This design was run with a modified .lib file in place of the original IHP SG13G2 PDK's. Gate delays, capacitances and power were changed (see the excerpt below), so these are not the results of the original IHP SG13G2. The PDK's .lef, .gds and wire RC files are unchanged.

$ cat config.mk
export PLATFORM = ihp-sg13g2
export DESIGN_NAME = inst_cache_refill_ctrl
export DESIGN_NICKNAME = d
export VERILOG_FILES = /design/src/rtl/inst_cache_refill_ctrl.sv
export SDC_FILE = /design/constraint.sdc
export NUM_CORES = 1
export LEC_CHECK = 0
export BUFFER_PORTS_ARGS = -buffer_cell sg13g2_buf_2
export CORE_MARGIN = 20
export CORE_UTILIZATION = 40
export CTS_CLUSTER_SIZE = 8
export DETAILED_ROUTE_END_ITERATION = 10
export GPL_TIMING_DRIVEN = 0
export LIB_FILES = /design/modified/sg13g2_stdcell_typ_1p20V_25C.lib
export SYNTH_ARGS = -nofsm -noshare
export SYNTH_HDL_FRONTEND = slang
export SYNTH_SLANG_ARGS = --single-unit
$ cat constraint.sdc
create_clock -name clk -period 2.7 [get_ports clk]
set_clock_uncertainty 0.1 [all_clocks]
set_input_delay 0.54 -clock clk [delete_from_list [all_inputs] [get_ports clk]]
set_output_delay 0.54 -clock clk [all_outputs]
set_load 0.01 [all_outputs]
$ cat src/rtl/inst_cache_refill_ctrl.sv
// Direct-mapped instruction cache lookup/refill controller.
// Owns the line valid bits and drives the external tag and data array ports.
module inst_cache_refill_ctrl #(
  parameter int TAG_W      = 7,
  parameter int INDEX_W    = 7,
  parameter int LINE_WORDS = 4,
  localparam int OFFSET_W  = $clog2(LINE_WORDS),
  localparam int ADDR_W    = TAG_W + INDEX_W + OFFSET_W + 2
) (
  input  logic                clk,
  input  logic                nReset,
  // Request handshake: ReqAddr is taken on a cycle where ReqValid && ReqReady;
  // the requester holds ReqValid/ReqAddr stable until then.
  input  logic                ReqValid,
  input  logic [ADDR_W-1:0]   ReqAddr,
  input  logic                Flush,
  output logic                ReqReady,
  output logic                HitValid,
  output logic                Enable,
  output logic [INDEX_W-1:0]  CacheIndexRead,
  input  logic [TAG_W-1:0]    TagCompare,
  output logic                WriteTag,
  output logic [INDEX_W-1:0]  CacheIndexWrite,
  output logic [TAG_W-1:0]    WriteAddressTag,
  output logic                MemReq,
  output logic [ADDR_W-1:0]   MemAddr,
  input  logic                MemValid,
  input  logic [31:0]         MemData,
  output logic                DataWrite,
  output logic [INDEX_W-1:0]  DataIndex,
  output logic [OFFSET_W-1:0] DataOffset,
  output logic [31:0]         DataWord,
  output logic [15:0]         MissCount,
  output logic [2:0]          DbgState
);

  localparam int NUM_LINES = 2 ** INDEX_W;
  localparam logic [OFFSET_W-1:0] LAST_WORD = OFFSET_W'(LINE_WORDS - 1);

  typedef enum logic [2:0] {
    IDLE   = 3'd0,
    LOOKUP = 3'd1,
    FILL   = 3'd2,
    TAGWR  = 3'd3,
    RETRY  = 3'd4
  } state_t;

  state_t                 state;
  logic [TAG_W-1:0]       tag_q;
  logic [INDEX_W-1:0]     idx_q;
  logic [NUM_LINES-1:0]   valid_q;
  logic                   flush_pend;
  logic [OFFSET_W-1:0]    word_cnt;

  logic [TAG_W-1:0]       req_tag;
  logic [INDEX_W-1:0]     req_idx;
  logic                   idle_ok;
  logic                   accept;
  logic                   hit;
  logic                   addr_unused;

  assign req_tag     = ReqAddr[ADDR_W-1 -: TAG_W];
  assign req_idx     = ReqAddr[OFFSET_W+2 +: INDEX_W];
  assign addr_unused = ^ReqAddr[OFFSET_W+1:0];

  // A pending flush blocks the request exactly like a live Flush does.
  assign idle_ok = nReset && (state == IDLE) && !Flush && !flush_pend;
  assign accept  = idle_ok && ReqValid;
  assign hit     = valid_q[idx_q] && (TagCompare == tag_q);

  assign ReqReady        = idle_ok;
  assign Enable          = accept || (state == RETRY);
  assign CacheIndexRead  = accept ? req_idx : ((state == RETRY) ? idx_q : '0);
  assign HitValid        = (state == LOOKUP) && hit;
  assign WriteTag        = (state == TAGWR);
  assign CacheIndexWrite = (state == TAGWR) ? idx_q : '0;
  assign WriteAddressTag = (state == TAGWR) ? tag_q : '0;
  assign MemReq          = (state == FILL);
  assign MemAddr         = (state == FILL) ? {tag_q, idx_q, {(OFFSET_W+2){1'b0}}} : '0;
  assign DbgState        = state;

  always_ff @(posedge clk or negedge nReset) begin
    if (!nReset) begin
      state      <= IDLE;
      tag_q      <= '0;
      idx_q      <= '0;
      valid_q    <= '0;
      flush_pend <= 1'b0;
      word_cnt   <= '0;
      MissCount  <= '0;
      DataWrite  <= 1'b0;
      DataIndex  <= '0;
      DataOffset <= '0;
      DataWord   <= '0;
    end else begin
      DataWrite  <= 1'b0;
      DataIndex  <= '0;
      DataOffset <= '0;
      DataWord   <= '0;
      if (Flush && (state != IDLE)) flush_pend <= 1'b1;

      case (state)
        IDLE: begin
          if (Flush || flush_pend) begin
            valid_q    <= '0;
            flush_pend <= 1'b0;
          end else if (ReqValid) begin
            tag_q <= req_tag;
            idx_q <= req_idx;
            state <= LOOKUP;
          end
        end
        LOOKUP: begin
          if (hit) begin
            state <= IDLE;
          end else begin
            MissCount <= MissCount + 16'd1;
            word_cnt  <= '0;
            state     <= FILL;
          end
        end
        FILL: begin
          if (MemValid) begin
            DataWrite  <= 1'b1;
            DataIndex  <= idx_q;
            DataOffset <= word_cnt;
            DataWord   <= MemData;
            word_cnt   <= word_cnt + 1'b1;
            if (word_cnt == LAST_WORD) state <= TAGWR;
          end
        end
        TAGWR: begin
          valid_q[idx_q] <= 1'b1;
          state          <= RETRY;
        end
        RETRY: begin
          state <= LOOKUP;
        end
        default: begin
          state <= IDLE;
        end
      endcase
    end
  end

endmodule

$ cat ihp-sg13g2_excerpts/config.mk
# From ihp-sg13g2/config.mk (excerpt)
# The design's config.mk overrides what is set with ?=.
export DONT_USE_CELLS += \
sg13g2_lgcp_1 \
sg13g2_sighold \
sg13g2_slgcp_1 \
sg13g2_dfrbp_2
export IO_PLACER_V ?= Metal2
export IO_PLACER_H ?= Metal3
export MIN_ROUTING_LAYER    ?= Metal2
export MAX_ROUTING_LAYER    ?= Metal5
$ cat ihp-sg13g2_excerpts/tech.lef
# From ihp-sg13g2/lef/sg13g2_tech.lef (excerpt)
LAYER Metal1
  TYPE ROUTING ;
  DIRECTION HORIZONTAL ;
  PITCH 0.42 ;
  WIDTH 0.16 ;
END Metal1
LAYER Metal2
  TYPE ROUTING ;
  DIRECTION VERTICAL ;
  PITCH 0.48 ;
  WIDTH 0.20 ;
END Metal2
LAYER Metal3
  TYPE ROUTING ;
  DIRECTION HORIZONTAL ;
  PITCH 0.42 ;
  WIDTH 0.20 ;
END Metal3
LAYER Metal4
  TYPE ROUTING ;
  DIRECTION VERTICAL ;
  PITCH 0.48 ;
  WIDTH 0.20 ;
END Metal4
LAYER Metal5
  TYPE ROUTING ;
  DIRECTION HORIZONTAL ;
  PITCH 0.42 ;
  WIDTH 0.20 ;
END Metal5
# From ihp-sg13g2/lef/sg13g2_stdcell.lef (excerpt)
SITE CoreSite
  CLASS CORE ;
  SIZE 0.48 BY 3.78 ;
END CoreSite
$ cat ihp-sg13g2_excerpts/setRC.tcl
# From ihp-sg13g2/setRC.tcl (excerpt)
# Resistance in kohm and capacitance in pF, per um of wire. Final timing uses extracted values instead.
set_layer_rc -layer Metal2 -resistance 2.53519E-03 -capacitance 1.69121E-04
set_layer_rc -layer Metal3 -resistance 1.54329E-03 -capacitance 1.82832E-04
set_layer_rc -layer Metal4 -resistance 6.31424E-04 -capacitance 1.66454E-04
set_layer_rc -layer Metal5 -resistance 6.84051E-04 -capacitance 8.57431E-05
set_wire_rc -signal -resistance 2.07259E-03 -capacitance 1.73072E-04
set_wire_rc -clock -resistance 2.48603E-03 -capacitance 1.44812E-04
$ cat ihp-sg13g2_excerpts/modified/cells.lib
/* modified .lib (not the original values) */
/* Excerpt of the modified library that the flow read. Cells: for some kinds of gate, the type with
   the most total area after synthesis (run 1). Some cells of the worst setup path after layout (run
   1) are included. Delay tables are given for some arcs of that path, cut to the rows and columns
   near its slews and loads. Of an arc's conditions, only those that set its delay on the path are
   kept. The other tables are samples, cut to their first index points. Everything else is left out.
   */
/* /design/modified/sg13g2_stdcell_typ_1p20V_25C.lib (modified) */
library (sg13g2_stdcell_typ_1p20V_25C) {
  delay_model : table_lookup;
  capacitive_load_unit (1,pf);
  leakage_power_unit : "1pW";
  time_unit : "1ns";
  voltage_unit : "1V";
  nom_voltage : 1.2;
  power_lut_template (POWER_7x7ds1) {
    variable_1 : input_transition_time;
    variable_2 : total_output_net_capacitance;
  }
  lu_table_template (TIMING_DELAY_7x7ds1) {
    variable_1 : input_net_transition;
    variable_2 : total_output_net_capacitance;
  }
  power_lut_template (passive_POWER_7x1ds1) {
    variable_1 : input_transition_time;
  }
  cell (sg13g2_a21o_1) {
    area : 12.7008;
    pin (X) {
      direction : "output";
      function : "((A1*A2)+B1)";
      timing () {
        related_pin : "A2";
        timing_sense : positive_unate;
        timing_type : combinational;
        when : "!B1";
        cell_fall (TIMING_DELAY_7x7ds1) {
          index_1 ("0.0966, 0.174, 0.3294");
          index_2 ("0.001, 0.0234");
          values ( \
            "0.230657, 0.344649", \
            "0.268718, 0.385117", \
            "0.325518, 0.447248" \
          );
        }
      }
    }
    pin (A1) {
      direction : "input";
      capacitance : 0.00222842;
    }
    pin (A2) {
      direction : "input";
      capacitance : 0.00230202;
    }
    pin (B1) {
      direction : "input";
      capacitance : 0.00215794;
    }
  }
  cell (sg13g2_a21oi_1) {
    area : 9.072;
    cell_leakage_power : 188.887;
    pin (Y) {
      direction : "output";
      function : "!((A1*A2)+B1)";
      internal_power () {
        related_pin : "B1";
        rise_power (POWER_7x7ds1) {
          index_1 ("0.0186, 0.0966");
          index_2 ("0.001, 0.0234, 0.039");
          values ( \
            "0.00315284, 0.00378189, 0.00372386", \
            "0.00306927, 0.00343201, 0.00349954" \
          );
        }
      }
    }
    pin (A1) {
      direction : "input";
      capacitance : 0.00247141;
    }
    pin (A2) {
      direction : "input";
      capacitance : 0.00250058;
    }
    pin (B1) {
      direction : "input";
      capacitance : 0.0023602;
    }
  }
  cell (sg13g2_and2_1) {
    area : 9.072;
    cell_leakage_power : 162.38;
    pin (X) {
      direction : "output";
      function : "(A*B)";
    }
    pin (A) {
      direction : "input";
      capacitance : 0.00213575;
    }
    pin (B) {
      direction : "input";
      capacitance : 0.00213034;
    }
  }
  cell (sg13g2_and4_2) {
    area : 16.3296;
    pin (X) {
      direction : "output";
      function : "(A*B*C*D)";
      timing () {
        related_pin : "B";
        timing_sense : positive_unate;
        timing_type : combinational;
        cell_fall (TIMING_DELAY_7x7ds1) {
          index_1 ("0.0966, 0.174, 0.3294");
          index_2 ("0.001, 0.0468, 0.078");
          values ( \
            "0.163097, 0.253109, 0.300969", \
            "0.202036, 0.294898, 0.343061", \
            "0.260243, 0.359623, 0.407755" \
          );
        }
      }
    }
    pin (A) {
      direction : "input";
      capacitance : 0.00199388;
    }
    pin (B) {
      direction : "input";
      capacitance : 0.00209377;
    }
    pin (C) {
      direction : "input";
      capacitance : 0.00209193;
    }
    pin (D) {
      direction : "input";
      capacitance : 0.00209756;
    }
  }
  cell (sg13g2_buf_1) {
    area : 7.2576;
    cell_leakage_power : 172.095;
    pin (X) {
      direction : "output";
      function : "A";
    }
    pin (A) {
      direction : "input";
      capacitance : 0.00224076;
    }
  }
  cell (sg13g2_buf_8) {
    area : 23.5872;
    pin (X) {
      direction : "output";
      function : "A";
      timing () {
        related_pin : "A";
        timing_sense : positive_unate;
        timing_type : combinational;
        cell_rise (TIMING_DELAY_7x7ds1) {
          index_1 ("0.0186, 0.0966, 0.174");
          index_2 ("0.001, 0.1872");
          values ( \
            "0.0743076, 0.171186", \
            "0.124592, 0.223034", \
            "0.157307, 0.25836" \
          );
        }
      }
    }
    pin (A) {
      direction : "input";
      capacitance : 0.00848012;
    }
  }
  cell (sg13g2_dfrbpq_1) {
    area : 48.9888;
    cell_leakage_power : 449.254;
    pin (Q) {
      direction : "output";
      function : "IQ";
      timing () {
        related_pin : "CLK";
        timing_sense : non_unate;
        timing_type : rising_edge;
        cell_rise (TIMING_DELAY_7x7ds1) {
          index_1 ("0.0186, 0.0966, 0.174");
          index_2 ("0.001, 0.0234");
          values ( \
            "0.2204, 0.312394", \
            "0.273375, 0.36618", \
            "0.309568, 0.402202" \
          );
        }
      }
    }
    pin (CLK) {
      direction : "input";
      capacitance : 0.00246502;
      internal_power () {
        rise_power (passive_POWER_7x1ds1) {
          index_1 ("0.0186, 0.0966, 0.174");
          values ( \
            "0.0157969, 0.0152445, 0.0152823" \
          );
        }
      }
    }
    pin (D) {
      direction : "input";
      capacitance : 0.00126346;
    }
    pin (RESET_B) {
      direction : "input";
      capacitance : 0.00452713;
    }
    ff (IQ,IQN) {
      clear : "RESET_B'";
      clocked_on : "CLK";
      next_state : "D";
    }
  }
  cell (sg13g2_inv_1) {
    area : 5.4432;
    cell_leakage_power : 62.3732;
    pin (Y) {
      direction : "output";
      function : "!(A)";
      timing () {
        related_pin : "A";
        timing_sense : negative_unate;
        timing_type : combinational;
        cell_rise (TIMING_DELAY_7x7ds1) {
          index_1 ("0.0186, 0.0966, 0.174");
          index_2 ("0.001, 0.0234");
          values ( \
            "0.0326979, 0.134986", \
            "0.0633351, 0.202533", \
            "0.0786403, 0.256038" \
          );
        }
      }
    }
    pin (A) {
      direction : "input";
      capacitance : 0.00194987;
    }
  }
  cell (sg13g2_mux2_1) {
    area : 18.144;
    cell_leakage_power : 322.704;
    pin (X) {
      direction : "output";
      function : "(!S*A0)+(S*A1)";
      timing () {
        related_pin : "A0";
        timing_sense : positive_unate;
        timing_type : combinational;
        cell_rise (TIMING_DELAY_7x7ds1) {
          index_1 ("0.0186, 0.0966");
          index_2 ("0.001, 0.0234");
          values ( \
            "0.0824283, 0.156109", \
            "0.119481, 0.193509" \
          );
        }
      }
    }
    pin (A0) {
      direction : "input";
      capacitance : 0.00208541;
    }
    pin (A1) {
      direction : "input";
      capacitance : 0.00216346;
    }
    pin (S) {
      direction : "input";
      capacitance : 0.00378773;
    }
  }
  cell (sg13g2_nand2_1) {
    area : 7.2576;
    cell_leakage_power : 77.1833;
    pin (Y) {
      direction : "output";
      function : "!(A*B)";
      timing () {
        related_pin : "A";
        timing_sense : negative_unate;
        timing_type : combinational;
        cell_rise (TIMING_DELAY_7x7ds1) {
          index_1 ("0.0186, 0.0966");
          index_2 ("0.001, 0.0234, 0.039");
          values ( \
            "0.0224908, 0.0859917, 0.128795", \
            "0.0432685, 0.128218, 0.172548" \
          );
        }
      }
    }
    pin (A) {
      direction : "input";
      capacitance : 0.00236646;
    }
    pin (B) {
      direction : "input";
      capacitance : 0.00244206;
    }
  }
  cell (sg13g2_nor2_1) {
    area : 7.2576;
    cell_leakage_power : 109.459;
    pin (Y) {
      direction : "output";
      function : "!(A+B)";
      internal_power () {
        related_pin : "B";
        rise_power (POWER_7x7ds1) {
          index_1 ("0.0186, 0.0966");
          index_2 ("0.001, 0.0234");
          values ( \
            "0.0027482, 0.00326222", \
            "0.00264557, 0.00295059" \
          );
        }
      }
    }
    pin (A) {
      direction : "input";
      capacitance : 0.00212848;
    }
    pin (B) {
      direction : "input";
      capacitance : 0.00204334;
    }
  }
  cell (sg13g2_nor3_2) {
    area : 16.3296;
    pin (Y) {
      direction : "output";
      function : "!(A+B+C)";
      timing () {
        related_pin : "C";
        timing_sense : negative_unate;
        timing_type : combinational;
        cell_rise (TIMING_DELAY_7x7ds1) {
          index_1 ("0.0186, 0.0966");
          index_2 ("0.001, 0.0468");
          values ( \
            "0.0504647, 0.276343", \
            "0.0757849, 0.308295" \
          );
        }
      }
    }
    pin (A) {
      direction : "input";
      capacitance : 0.00403178;
    }
    pin (B) {
      direction : "input";
      capacitance : 0.00402626;
    }
    pin (C) {
      direction : "input";
      capacitance : 0.00390029;
    }
  }
  cell (sg13g2_o21ai_1) {
    area : 9.072;
    cell_leakage_power : 164.632;
    pin (Y) {
      direction : "output";
      function : "!((A1+A2)*B1)";
      timing () {
        related_pin : "A1";
        timing_sense : negative_unate;
        timing_type : combinational;
        cell_rise (TIMING_DELAY_7x7ds1) {
          index_1 ("0.0186, 0.0966, 0.174");
          index_2 ("0.001, 0.0234");
          values ( \
            "0.101599, 0.339913", \
            "0.144929, 0.389169", \
            "0.173104, 0.431323" \
          );
        }
      }
    }
    pin (A1) {
      direction : "input";
      capacitance : 0.00293325;
    }
    pin (A2) {
      direction : "input";
      capacitance : 0.00290632;
    }
    pin (B1) {
      direction : "input";
      capacitance : 0.00279238;
    }
  }
  cell (sg13g2_or2_1) {
    area : 9.072;
    cell_leakage_power : 102.257;
    pin (X) {
      direction : "output";
      function : "(A+B)";
      timing () {
        related_pin : "A";
        timing_sense : positive_unate;
        timing_type : combinational;
        cell_rise (TIMING_DELAY_7x7ds1) {
          index_1 ("0.0186, 0.0966");
          index_2 ("0.001, 0.0234, 0.039");
          values ( \
            "0.0879321, 0.190852, 0.258607", \
            "0.145907, 0.249644, 0.317482" \
          );
        }
      }
    }
    pin (A) {
      direction : "input";
      capacitance : 0.00232062;
    }
    pin (B) {
      direction : "input";
      capacitance : 0.00215929;
    }
  }
  cell (sg13g2_tielo) {
    area : 7.2576;
    cell_leakage_power : 64.7898;
    pin (L_LO) {
      direction : "output";
      function : "0";
    }
  }
  cell (sg13g2_xnor2_1) {
    area : 14.5152;
    cell_leakage_power : 196.715;
    pin (Y) {
      direction : "output";
      function : "!(A^B)";
      timing () {
        related_pin : "A";
        timing_sense : non_unate;
        timing_type : combinational;
        cell_rise (TIMING_DELAY_7x7ds1) {
          index_1 ("0.0186, 0.0966");
          index_2 ("0.001, 0.0234, 0.039");
          values ( \
            "0.0674512, 0.231155, 0.34267", \
            "0.101603, 0.271043, 0.38301" \
          );
        }
      }
    }
    pin (A) {
      direction : "input";
      capacitance : 0.00460987;
    }
    pin (B) {
      direction : "input";
      capacitance : 0.00417241;
    }
  }
}
# results with the modified .lib
---- Word level (Yosys, flattened, before mapping) ----
Index checks and enable logic that the tools add are counted.
Widths: inputs -> output; s select.
cells by class
  div/mod/pow operators ................... 0
  $mul .................................... 0
  reduce and logical (&&, ||, !) cells .... 21
  mux-type cells .......................... 31
  shifts and indexed selects .............. 0
  bitwise operators ....................... 3
  add/sub/neg operators ................... 2
  order comparisons ....................... 2
  equality and inequality tests ........... 12
operators with widths
  operator               count
  $pmux 128 s2           1
  $mux 128               1
  $or 128x128->128       1
  $mux 32                2
  $mux 7                 6
  $mux 18                1
  $add 16x1->16 const B  1
  $pmux 3 s5             1
  $mux 3                 4
  $mux 2                 5
  $logic_and 1x1->1      8
  $lt 7x8->1 const B     1
  $bmux 1 s7             1
  $demux 1 s7            1
  $eq 7x7->1             1
  $ge 7x1->1 const B     1
  $mux 1                 7
  $eq 3x2->1 const B     2
  $ne 2x1->1 const B     3
  $ne 2x2->1 const B     3
  $reduce_and 3->1       2
  $pmux 2 s2             1
  $reduce_and 2->1       2
  $reduce_and 4->1       1
  other kinds (10)       14
storage, ports and cells
  output and inout port bits .............. 105
  memories ................................ 0
  bits in registers ....................... 206
  bits in read-only memories .............. 0
  bits in latches ......................... 0
  bits in writable memories ............... 0

---- Logic depth before layout (Yosys ltp) ----
Gate-level depths: netlist (run 1).
  depth in word-level cells ............... 6
  gate-level depth with buffers ........... 13
  mapped depth without buffers ............ 9

---- Least setup slack after synthesis (run 1) ----
No wires, ideal clock.
  kind .................................... register to register
  start ................................... reg idx_q[0]
  end ..................................... reg word_cnt[1]
  period minus slack after synthesis ...... 2,413 ps
  data arrival time ....................... 2,137 ps
  stages on the path, launching flop included .. 13
  path buffers ............................ 3
  path slack .............................. 287 ps
  required time ........................... 2,424 ps
  path through ............................ dfrbpq_1 buf_16 buf_16 mux2_1 a221oi_1 a21o_2 a21oi_2 nor4_2 and4_1 o21ai_1 buf_4 nor2b_2 a21o_1
between the ends
  word-level cells in the longest chain between the ends .. 5
RTL lines
  element                            line  text
  start: declaration                 50    logic [INDEX_W-1:0] idx_q;
  start signal: assignment           109   idx_q <= req_idx;
  $bmux 1 s7                         69    assign hit = valid_q[idx_q] && (TagCompare == tag_q);
  $mux 1 (implied by the code)       69
  $logic_and 1x1->1                  69
  $ne 2x2->1 (no source line)        n/a
  $reduce_and 3->1 (no source line)  n/a
  end signal: assignment             128   word_cnt <= word_cnt + 1'b1;
  end: declaration                   53    logic [OFFSET_W-1:0] word_cnt;
Every way passes these cells. The select of a mux whose other input is x is not followed.
A chain may end at the register's enable or synchronous reset.

---- Final worst setup path (run 1) ----
  start ................................... reg idx_q[2]
  end ..................................... out HitValid
between the ends
  word-level cells in the longest chain between the ends .. 4
RTL lines
  element                       line  text
  $bmux 1 s7                    69
  $mux 1 (implied by the code)  69
  $logic_and 1x1->1             69
  $logic_and 1x1->1             74    assign HitValid = (state == LOOKUP) && hit;
  end: declaration              18    output logic HitValid,
Every way passes these cells. The select of a mux whose other input is x is not followed.

---- The excerpt's cells in the synthesized netlist (run 1) ----
instances and area
  cell type         count  area of all instances (um^2)
  dfrbpq_1          206    10,091.7
  a21oi_1           142    1,288.2
  nor2_1            158    1,146.7
  mux2_1            47     852.8
  and2_1            73     662.3
  buf_1             67     486.3
  xnor2_1           12     174.2
  buf_8             7      165.1
  nand2_1           21     152.4
  o21ai_1           16     145.2
  inv_1             26     141.5
  nor3_2            4      65.3
  a21o_1            5      63.5
  or2_1             4      36.3
  tielo             1      7.3
  other types (23)  145    1,904.2
  total             934    17,382.9

---- Worst setup path after layout (run 1), arc by arc ----
Loads are pin plus wire capacitance. Wire resistance can move a delay away from a plain table lookup.
start of the path
  kind .................................... register to output
  launch clock arrival .................... 0.4144 ns
arcs
  cell type  timing arc  edges         input wire delay (ns)  slew at the input (ns)  output load (pF)  arc delay (ns)  output arrival (ns)
  dfrbpq_1   CLK -> Q    rise -> rise  0.0000                 0.0360                  0.0099            0.2687          0.6830
  buf_8      A -> X      rise -> rise  0.0001                 0.0698                  0.0526            0.1337          0.8168
  buf_2      A -> X      rise -> rise  0.0009                 0.0530                  0.0166            0.1283          0.9461
  buf_2      A -> X      rise -> rise  0.0002                 0.0596                  0.0589            0.2170          1.1632
  a22oi_1    B2 -> Y     rise -> fall  0.0009                 0.1682                  0.0030            0.1480          1.3121
  a21o_1     A2 -> X     fall -> fall  0.0000                 0.1291                  0.0058            0.2710          1.5832
  a221oi_1   B2 -> Y     fall -> rise  0.0001                 0.0645                  0.0145            0.4287          2.0120
  a21oi_2    B1 -> Y     rise -> fall  0.0004                 0.4225                  0.0089            0.1663          2.1786
  and4_2     B -> X      fall -> fall  0.0001                 0.1724                  0.0238            0.2471          2.4258
  nor3_2     C -> Y      fall -> rise  0.0008                 0.0736                  0.0049            0.0879          2.5146
  buf_2      A -> X      rise -> rise  0.0000                 0.1018                  0.0168            0.1590          2.6736
end of the path
  data arrival time ....................... 2.6740 ns
  required time ........................... 2.0600 ns
  path slack .............................. -0.6140 ns

# results with the modified .lib
==> key figures, run 1 <==
Run status
  • Status: complete, but fails checks
  • Violated checks: negative setup slack

STA
  • Max Fclk: 301.8 MHz
  • Pins Over Slew Limit: 0
  • Period minus WS final: ~3300 ps
  • Fin worst setup slack: -614.0 ps
  • Max_slew headroom: 0.8315
  • TNS Setup: -8805 ps
  • Hold slack: roughly 220 ps
  • Crit share post-route: 1.227
  • Final hold vios: 0
  • Final setup vio count: 20
  • Max-fanout violation count: 0
  • RSZ-0062 raised after global routing: true
  • Worst Tran Pin Value: 422.5 ps

Worst setup path
  • Req. time, crit path: 2060 ps
  • Critical Path Max Stage Delay: 430 ps
  • Setup crit end kind: output port
  • Slowest cell on crit path: a221oi_1
  • Reg-to-reg setup timing slack: -490 ps
  • Delay-heaviest family, CP: compound AO/OA/AOI/OAI gates
  • Critical path class: register to output port
  • Worst endpoint data arrival time: 2670 ps
  • Crit path max fanout: 8
  • R2r startpoint: idx_q[1]$_DFFE_PN0P_
  • Top cell by count, worst path: buf_2
  • Critical path buffers and inverters: 4
  • Worst r2r dst: MissCount[15]$_DFFE_PN0P_
  • Critical path launch point type: register
  • R2R cell count: 16
  • Crit-path cells: buf_8 > buf_2 > buf_2 > a22oi_1 > a21o_1 > a221oi_1 > a21oi_2 > and4_2 > nor3_2 > buf_2

Die
  • Site Rows: 54
  • Die height: around 250 um
  • Die area: just over 60000 um2
  • Initial core utilization: 0.4098
  • CORE AREA: 42420 um2
  • Die Wd: ~250 um
  • Io pins: 167
  • Num tapcells: 0

Clocking
  • Num CTS Buffers: 31
  • Clock root buffer: buf_8
  • CTS HTree Levels: 2
  • Worst-skew pair later-pin latency: 430 ps
  • CTS clock-pin slew for the worst setup and hold paths: 40 ps
  • Hold_buf cts: 0
  • CTS max path bufs: 3
  • CTS tree: done
  • CTS Sinks: just over 200

Detailed routing
  • WL/cell: 35.26 um
  • WL final: about 44000 um
  • 1st-pass router iterations: 4
  • DR vias: 8022
  • Antenna Nets Post-Route: 0
  • Vias/cell: 6.459
  • DRT iter0 DRCs: about 560
  • Drc violations: 0

Pwr
  • Pwr Density: 640.9 nW/um2
  • Static Leak: about 1700 nW
  • VDD IR-drop max: 0.006723 V

Synth
  • Sequential element share of the synthesized area: 0.5806
  • Dominant synthesized flop cell: dfrbpq_1
  • Synthesized area: 17380 um2
  • Flops & latches, synth: 206
  • Syn avg cell area: 18.61 um2
  • Gate Count Post-Synth: 934
  • Ys Warns: 1
  • Unique masters post-synth: 38

Place
  • HPWL Detailed: roughly 34000 um
  • RePlAce Congestion: 0.5708
  • # placed instances: 1192
  • Port Buffers: 158
  • Placed instance area: 19540 um2

Cells and area
  • Util after Layout: 0.5071
  • Leading cell type in the layout, fill and taps excluded: dfrbpq_1
  • Commonest non-fill, non-tap cells in the layout: dfrbpq_1 (205), buf_2 (186), nor2_1 (151), a21oi_1 (138), buf_1 (133)
  • Layout net count: ~1300
  • Final Cell Area: 21520 um2
  • Post-route insts no fill: 1242
  • Share of layout cells above drive strength 1: 0.2399
  • Synth-to-layout area growth: 23.77%
  • # fillers: 2350
  • Antenna Cells: 0

Global routing
  • GR Overflow Total: 0
  • First-pass GRT wire length: 63420 um
  • Total GRT Usage: 0.09159
  • Vias in the first global route: 8068
  • Initial antenna violation count: 0
  • Largest net degree at the start of global routing: 9

Worst hold path
  • Hold Path Origin: MemData[19]
  • Hold Path Cell Cnt: 2
  • Endpoint, Worst Hold: DataWord[19]$_DFF_PN0_
  • Hold Crit Class: input pin to register

Flow run
  • Max-Cap Viols: 0
[routing by layer]
metal / GRT usage / part of all wire / vias up / wire [um]
Metal1: - / - / 3923 / -
Metal2: 0.2271 / 0.51 / 3810 / 22170
Metal3: 0.1440 / 0.44 / 281 / 19240
Metal4: 0.004675 / 0.053 / 8 / 2320
Metal5: 0 / 0.0015 / - / 66
[synthesized netlist by cell type, types with 7 or more instances]
| library cell | count | area [um2] |
|---|---|---|
| a21oi_1 | 142 | 1288 |
| a221oi_1 | 18 | 261.3 |
| a22oi_1 | 24 | 260.4 |
| and2_1 | 73 | 662.3 |
| buf_1 | 67 | 486.3 |
| buf_4 | 7 | 101.6 |
| buf_8 | 7 | 165.1 |
| dfrbpq_1 | 206 | 10090 |
| inv_1 | 26 | 141.5 |
| mux2_1 | 47 | 852.8 |
| nand2_1 | 21 | 152.4 |
| nand2b_1 | 15 | 136.1 |
| nor2_1 | 158 | 1147 |
| nor3_1 | 18 | 163.3 |
| o21ai_1 | 16 | 145.2 |
| xnor2_1 | 12 | 174.2 |
| xor2_1 | 11 | 159.7 |
[how the worst max path moves through the flow]
| stage | start | to | slack, ps | cells after the start |
|---|---|---|---|---|
| after floorplan | idx_q[0]$_DFFE_PN0P_ | word_cnt[1]$_DFFE_PN0P_ | 290 | 12 |
| after global placement | nReset | CacheIndexRead[1] | -1980 | 7 |
| after detailed placement | idx_q[0]$_DFFE_PN0P_ | MissCount[14]$_DFFE_PN0P_ | -1200 | 15 |
| after CTS | idx_q[0]$_DFFE_PN0P_ | HitValid | -620 | 11 |
| after global routing | idx_q[0]$_DFFE_PN0P_ | HitValid | -760 | 12 |
| final | idx_q[2]$_DFFE_PN0P_ | HitValid | -610 | 10 |
[report_power, final]
group	switching [W]	total (W)	internal [W]
Clock	0.000847	0.00344	0.00260
Combinational	0.00161	0.00372	0.00211
Sequential	0.000124	0.00662	0.00650
Total	0.00258	0.0138	0.0112
[area by class of cell]
type / instances / area (um2) / area share
clock buffers: 33 / 1388 / 0.06451
repair buffers: 271 / 2593 / 0.1205
clock inverters: 1 / 7.258 / 0.0003373
tie cells: 4 / 29.03 / 0.001349
multi-input cells: 608 / 6203 / 0.2883
inverters: 28 / 159.7 / 0.007421
flip-flops and latches: 206 / 10090 / 0.4691
plain buffers: 91 / 1041 / 0.04841
[what timing repair did]
| item | CTS | global route |
|---|---|---|
| resized for setup | 75 | 25 |
| setup endpoints to repair | 140 | 106 |
| pin swaps | 18 | 7 |
| setup buffers | 14 | 3 |
[state kept, by name (all words and copies together) (netlist names)]
name,flops
DataWrite,1
DataIndex,7
DbgState,3
flush_pend,1
DataWord,32
tag_q,7
valid_q,128
idx_q,7
MissCount,16
word_cnt,2
DataOffset,2
[per-stage QoR]
stage	power [W]	worst slack [ps]
after floorplan	0.008575	286.7
after global placement	0.009672	-1982
after detailed placement	0.009932	-1199
after CTS	0.01366	-615.5
after global routing	0.01413	-763.3
final	0.01379	-614.0
[cell families (layout without fill, tap and decap cells)]
logic type	count (synthesis)	after routing	synth area share
simple gates	327	327	0.1581
compound gates	207	207	0.1178
flops	206	206	0.5806
buf+inv	119	424	0.06607
mux	51	51	0.05783
xor+xnor	23	23	0.01921
other cells	1	4	0.0004175
(Power assumes the default switching activity.)
==> inputs of run 2 (changes only) <==
SKIP_CTS_REPAIR_TIMING = 1   (was unset)
clock period = 2.81 ns   (was 2.7 ns; I/O delays follow)
# results with the modified .lib
==> run 2 against run 1 <==
  * The run still ends with negative setup slack unresolved
  * First-iteration DRC count is 13% lower
  * Critical path depth unchanged
  * Via count about the same
  * Highest routed layer unchanged
  * Clock power down 3%
  * Total power shrank 4.5%
  * Sequential share of layout area up 0.25 points
  * Design area shrank 0.54%
==> key figures, run 2 (synthesis results as in run 1) <==
Place
  • Setup WS pre-CTS: -1089 ps (+110.0 ps)
  • Placed instance area: 19540 um2 (unchanged)
  • # placed instances: 1192 (unchanged)
  • HPWL Detailed: 33540 um (unchanged)
  • RePlAce Congestion: 0.5708 (unchanged)
  • Port Buffers: 158 (unchanged)

Worst hold path
  • Hold Path Origin: MemData[23]
  • Hold Crit Class: input pin to register

STA
  • Max_slew headroom: 0.8180 (-0.01353)
  • Hold slack: 241.4 ps (+20.49 ps)
  • RSZ-0062 raised after global routing: true
  • Worst Tran Pin Value: 456.4 ps (+33.92 ps)
  • Max-fanout violation count: 0 (unchanged)
  • Final setup vio count: 20 (unchanged)
  • Crit share post-route: 1.218
  • Pins Over Slew Limit: 0 (unchanged)
  • Final hold vios: 0 (unchanged)
  • Max Fclk: 292.3 MHz
  • Period minus WS final: 3422 ps
  • Fin worst setup slack: -611.7 ps (+2.251 ps)

Global routing
  • Largest net degree at the start of global routing: 9 (unchanged)
  • GR Overflow Total: 0 (unchanged)
  • Initial antenna violation count: 0 (unchanged)
  • First-pass GRT wire length: 63110 um (-0.50%)
  • Total GRT Usage: 0.09120 (-0.0003896)
  • Vias in the first global route: 7991 (-0.95%)

Worst setup path
  • R2r startpoint: idx_q[2]$_DFFE_PN0P_
  • Req. time, crit path: 2150 ps (+90 ps)
  • Slowest cell on crit path: a221oi_1
  • Critical path launch point type: register
  • Crit path max fanout: 8 (unchanged)
  • Critical Path Max Stage Delay: 460 ps (+30 ps)
  • Delay-heaviest family, CP: compound AO/OA/AOI/OAI gates
  • Critical path class: register to output port
  • Worst setup path startpoint: idx_q[2]$_DFFE_PN0P_
  • Top cell by count, worst path: buf_2
  • Crit-path cells: buf_8 > buf_2 > buf_2 > a22oi_1 > a21o_1 > a221oi_1 > a21oi_2 > and4_2 > nor3_2 > buf_2
  • Setup crit end kind: output port
  • Critical path buffers and inverters: 4 (unchanged)
  • Worst endpoint data arrival time: 2760 ps (+90 ps)

Clocking
  • CTS max path bufs: 3 (unchanged)
  • Num CTS Buffers: 31 (unchanged)
  • CTS Sinks: 206 (unchanged)
  • CTS HTree Levels: 2 (unchanged)
  • Worst-skew pair later-pin latency: 440 ps (about the same)
  • CTS tree: done
  • CTS clock-pin slew for the worst setup and hold paths: 40 ps (about the same)
  • Clock root buffer: buf_8

Cells and area
  • Util after Layout: 0.5044 (-0.002737)
  • Final Cell Area: 21400 um2 (-0.54%)
  • Synth-to-layout area growth: 23.10%
  • Area occupied by multi-input gates: 6214 um2 (+0.18%)
  • Leading cell type in the layout, fill and taps excluded: dfrbpq_1
  • Antenna Cells: 0 (unchanged)
  • Share of layout cells above drive strength 1: 0.2364 (-0.003498)
  • Max reg flops: 128 (unchanged)
  • Largest registers: valid_q x128, DataWord x32, MissCount x16
  • # fillers: 2365 (+0.64%)
  • Largest Register: valid_q
  • Post-route insts no fill: 1235 (-0.56%)
  • Layout net count: 1296 (-0.54%)
  • Commonest non-fill, non-tap cells in the layout: dfrbpq_1 (205), buf_2 (182), nor2_1 (151), a21oi_1 (136), buf_1 (134)
  • Sequential cell area: 10090 um2 (unchanged)

Die
  • Io pins: 167 (unchanged)
  • Site Rows: 54 (unchanged)
  • Num tapcells: 0 (unchanged)
  • Die Wd: 248.5 um (unchanged)
  • Initial core utilization: 0.4098 (unchanged)
  • Die area: 61740 um2 (unchanged)
  • Die height: 248.5 um (unchanged)
  • CORE AREA: 42420 um2 (unchanged)

Detailed routing
  • Vias/cell: 6.502 (+0.67%)
  • WL/cell: 35.47 um (+0.59%)
  • WL final: 43800 um (about the same)
  • DRT iter0 DRCs: 490 (-13%)
  • DR vias: 8030 (+0.10%)
  • Antenna Nets Post-Route: 0 (unchanged)
  • 1st-pass router iterations: 4 (unchanged)
  • Drc violations: 0 (unchanged)

Run status
  • Violated checks: negative setup slack
  • Status: complete, but fails checks

Pwr
  • Static Leak: 1680 nW (+0.14%)
  • VDD IR-drop max: 0.005745 V (-15%)
  • Pwr Density: 615.4 nW/um2 (-4.0%)

Flow run
  • Max-Cap Viols: 0 (unchanged)
run 2: final timing paths:
kind / endpoint / slack (ps) / depth (start not counted)
hold reg to reg: MissCount[15]$_DFFE_PN0P_ / 270 / 1
setup / recovery: HitValid / -610 / 10
hold / removal: DataWord[23]$_DFF_PN0_ / 240 / 2
setup reg to reg: MissCount[10]$_DFFE_PN0P_ / -420 / 14
max in group asynchronous: MissCount[11]$_DFFE_PN0P_ / 940 / 5
min in group asynchronous: idx_q[6]$_DFFE_PN0P_ / 640 / 2
run 2: power by group:
group	internal [W]	switching (W)	total [W]
combinational	0.00195	0.00154	0.00349
sequential	0.00624	0.000119	0.00636
clock	0.00249	0.000820	0.00332
total	0.0107	0.00248	0.0132
run 2: layout make-up:
type | instances | area share
Clock buffer | 33 | 0.06486
Tie cell | 4 | 0.001357
Sequential cell | 206 | 0.4717
Inverter | 28 | 0.007461
Timing Repair Buffer | 264 | 0.1162
Clock inverter | 1 | 0.0003392
Multi-Input combinational cell | 608 | 0.2904
Buffer | 91 | 0.04765
run 2: metal layers:
layer / wire (um) / global-route usage / part of all wire
Metal4: 2314 / 0.004250 / 0.053
Metal3: 19220 / 0.1437 / 0.44
Metal5: 83 / 0 / 0.0019
Metal2: 22190 / 0.2262 / 0.51
run 2: worst reg2reg max path, stage by stage, from the launching register on:
cell      delay (ps)
dfrbpq_1         270
buf_8            130
buf_2            130
buf_2            220
a22oi_1          150
a21o_1           270
a221oi_1         460
a21oi_2          160
and4_2           240
buf_1            120
o21ai_1          240
buf_4            250
buf_8            120
nand2b_1          70
xnor2_1          100
run 2: metrics by stage:
step	TNS [ps]	total power (W)
detailed placement	-59650	0.009544
floorplan	0	0.008239
global route	-9299	0.01348
finish	-6491	0.01317
CTS	-62980	0.01281
global placement	-299280	0.009293
==> inputs of run 3 (changes only) <==
--- a/config.mk
+++ b/config.mk
@@ -9,3 +9,3 @@
 export CORE_MARGIN = 20
-export CORE_UTILIZATION = 40
+export CORE_UTILIZATION = 51
 export CTS_CLUSTER_SIZE = 8
@@ -14,2 +14,3 @@
 export LIB_FILES = /design/modified/sg13g2_stdcell_typ_1p20V_25C.lib
+export PLACE_DENSITY = 0.78
 export SKIP_CTS_REPAIR_TIMING = 1
==> constraint.sdc (replaced) <==
create_clock -name clk -period 2.81 [get_ports clk]
set_clock_uncertainty 0.1 [all_clocks]
set_input_delay 0.4215 -clock clk [delete_from_list [all_inputs] [get_ports clk]]
set_output_delay 0.4215 -clock clk [all_outputs]
set_load 0.01 [all_outputs]
# results with the modified .lib
==> run 3 against run 2 <==
  * The run still ends with negative setup slack unresolved
  * Highest routed layer unchanged
  * Total power grew 0.23%
  * Critical path depth up 2
  * Clock power is 1% lower
  * Final cell count is 1.1% higher
  * Core utilization grew 14 points
  * Largest cell class unchanged
  * Critical path type unchanged
==> key figures, run 3 (synthesis results as in run 1) <==
Global routing
  • Initial antenna violation count: 0 (unchanged)
  • Total GRT Usage: 0.1070 (+0.01582)
  • First-pass GRT wire length: 62300 um (-1.3%)
  • GR Overflow Total: 0 (unchanged)
  • Vias in the first global route: 8161 (+2.1%)
  • Largest net degree at the start of global routing: 9 (unchanged)

STA
  • Hold slack: 106.4 ps (-135.0 ps)
  • TNS Setup: -4783 ps (+1708 ps)
  • Worst Tran Pin Value: 395.8 ps (-60.63 ps)
  • Crit share post-route: 1.151 (-0.06627)
  • Pins Over Slew Limit: 0 (unchanged)
  • Final setup vio count: 20 (unchanged)
  • Max-fanout violation count: 0 (unchanged)
  • Final hold vios: 0 (unchanged)
  • Max_slew headroom: 0.8422 (+0.02418)
  • Fin worst setup slack: -425.5 ps (+186.2 ps)
  • RSZ-0062 raised after global routing: true
  • Period minus WS final: 3236 ps (-186.2 ps)
  • Max Fclk: 309.1 MHz (+5.8%)

Cells and area
  • Layout net count: 1309 (+1.0%)
  • Antenna Cells: 0 (unchanged)
  • Commonest non-fill, non-tap cells in the layout: dfrbpq_1 (205), buf_2 (183), nor2_1 (151), buf_1 (145), a21oi_1 (137)
  • Max reg flops: 128 (unchanged)
  • Largest Register: valid_q
  • Synth-to-layout area growth: 24.14%
  • Leading cell type in the layout, fill and taps excluded: dfrbpq_1
  • Largest registers: valid_q x128, DataWord x32, MissCount x16
  • Share of layout cells above drive strength 1: 0.2348 (-0.001662)

Place
  • Port Buffers: 158 (unchanged)
  • HPWL Detailed: 32140 um (-4.2%)
  • Setup WS pre-CTS: -1396 ps (-306.8 ps)
  • RePlAce Congestion: 0.5794 (+1.5%)

Pwr
  • Static Leak: 1062 nW (-37%)
  • VDD IR-drop max: 0.008524 V (+48%)
  • Pwr Density: 611.6 nW/um2 (-0.62%)
  • Pwr Total: 0.01320 W (+0.23%)

Worst setup path
  • Critical path launch point type: register
  • R2R cell count: 16 (+2)
  • Slowest cell on crit path: and4_2
  • Critical path class: register to output port
  • Worst setup path startpoint: idx_q[2]$_DFFE_PN0P_
  • R2r startpoint: idx_q[2]$_DFFE_PN0P_
  • Req. time, crit path: 2290 ps (+140 ps)
  • Worst endpoint data arrival time: 2710 ps (-50 ps)
  • Crit-path cells: buf_8 > buf_8 > buf_4 > inv_4 > buf_4 > a22oi_1 > a21oi_2 > o21ai_1 > and4_1 > and4_2 > nor3_2 > buf_2
  • Setup crit end kind: output port
  • Critical Path Max Stage Delay: 290 ps (-170 ps)
  • Crit path max fanout: 8 (unchanged)
  • Worst setup endpoint: HitValid
  • Reg-to-reg setup timing slack: -360 ps (+60 ps)
  • Worst r2r dst: MissCount[4]$_DFFE_PN0P_

Die
  • Site Rows: 48 (-11%)
  • Io pins: 167 (unchanged)
  • Die Wd: 224.6 um (-9.6%)
  • Die area: 50460 um2 (-18%)
  • CORE AREA: 33440 um2 (-21%)
  • Num tapcells: 0 (unchanged)
  • Initial core utilization: 0.5198 (+0.1100)
  • Die height: 224.6 um (-9.6%)

Clocking
  • CTS Sinks: 206 (unchanged)
  • Clock root buffer: buf_8
  • CTS clock-pin slew for the worst setup and hold paths: 40 ps (about the same)
  • CTS tree: done
  • CTS max path bufs: 3 (unchanged)
  • Num CTS Buffers: 31 (unchanged)
  • Worst-skew pair later-pin latency: 410 ps (-30 ps)
  • CTS HTree Levels: 2 (unchanged)

Flow run
  • Max-Cap Viols: 0 (unchanged)

Detailed routing
  • 1st-pass router iterations: 4 (unchanged)
  • Drc violations: 0 (unchanged)
  • DRT iter0 DRCs: 575 (+17%)
  • DR vias: 8223 (+2.4%)
  • WL/cell: 33.83 um (-4.6%)
  • Vias/cell: 6.589 (+1.3%)
  • Antenna Nets Post-Route: 0 (unchanged)
  • WL final: 42220 um (-3.6%)

Worst hold path
  • Hold Crit Class: input pin to register

Run status
  • Status: complete, but fails checks
  • Violated checks: negative setup slack
==> run 3: metal layers <==
layer	share of wire	track usage	wire length (um)	up-vias
Metal1	-	-	-	3933
Metal2	0.51	0.2697	21490	3902
Metal3	0.42	0.1643	17880	386
Metal4	0.067	0.006661	2847	2
Metal5	0.00028	0	12	-
==> run 3: per-stage QoR <==
step	area, um2	cells	util
final	21580	1248	0.6453
after CTS	20950	1228	0.6265
after floorplan	17410	937	-
after global placement	18840	1095	0.5633
after global routing	21580	1248	0.6453
after detailed placement	19560	1194	0.5848
==> run 3: layout make-up <==
cell class / count / area [um2]
plain buffers: 91 / 1038
clock buffers: 33 / 1388
clock inverters: 1 / 7.258
fillers: 1569 / 11860
inverters: 28 / 159.7
multi-input cells: 608 / 6205
flip-flops and latches: 206 / 10090
tie cells: 4 / 29.03
repair buffers: 277 / 2660
==> run 3: critical path, delay by kind of cell, from the launching register on <==
kind	cells	cell delay, ps
buffers and inverters	6	780
flip-flops	1	260
AND/OR/NAND/NOR	3	610
AO/OA/AOI/OAI	3	640
==> run 3: how the worst min path moves through the flow <==
| stage | start | cells after the start | endpoint | slack [ps] |
|---|---|---|---|---|
| finish | MemData[24] | 2 | DataWord[24]$_DFF_PN0_ | 110 |
| global route | MemData[24] | 2 | DataWord[24]$_DFF_PN0_ | 70 |
| CTS | MemData[24] | 2 | DataWord[24]$_DFF_PN0_ | 90 |
| detailed placement | valid_q[37]$_DFFE_PN0P_ | 2 | valid_q[37]$_DFFE_PN0P_ | 290 |
| global placement | MissCount[15]$_DFFE_PN0P_ | 1 | MissCount[15]$_DFFE_PN0P_ | 270 |
| floorplan | valid_q[38]$_DFFE_PN0P_ | 2 | valid_q[38]$_DFFE_PN0P_ | 270 |
==> run 3: power by group <==
group          switching, W  internal [W]
clock network      0.000787       0.00249
logic               0.00152       0.00203
registers          0.000121       0.00625
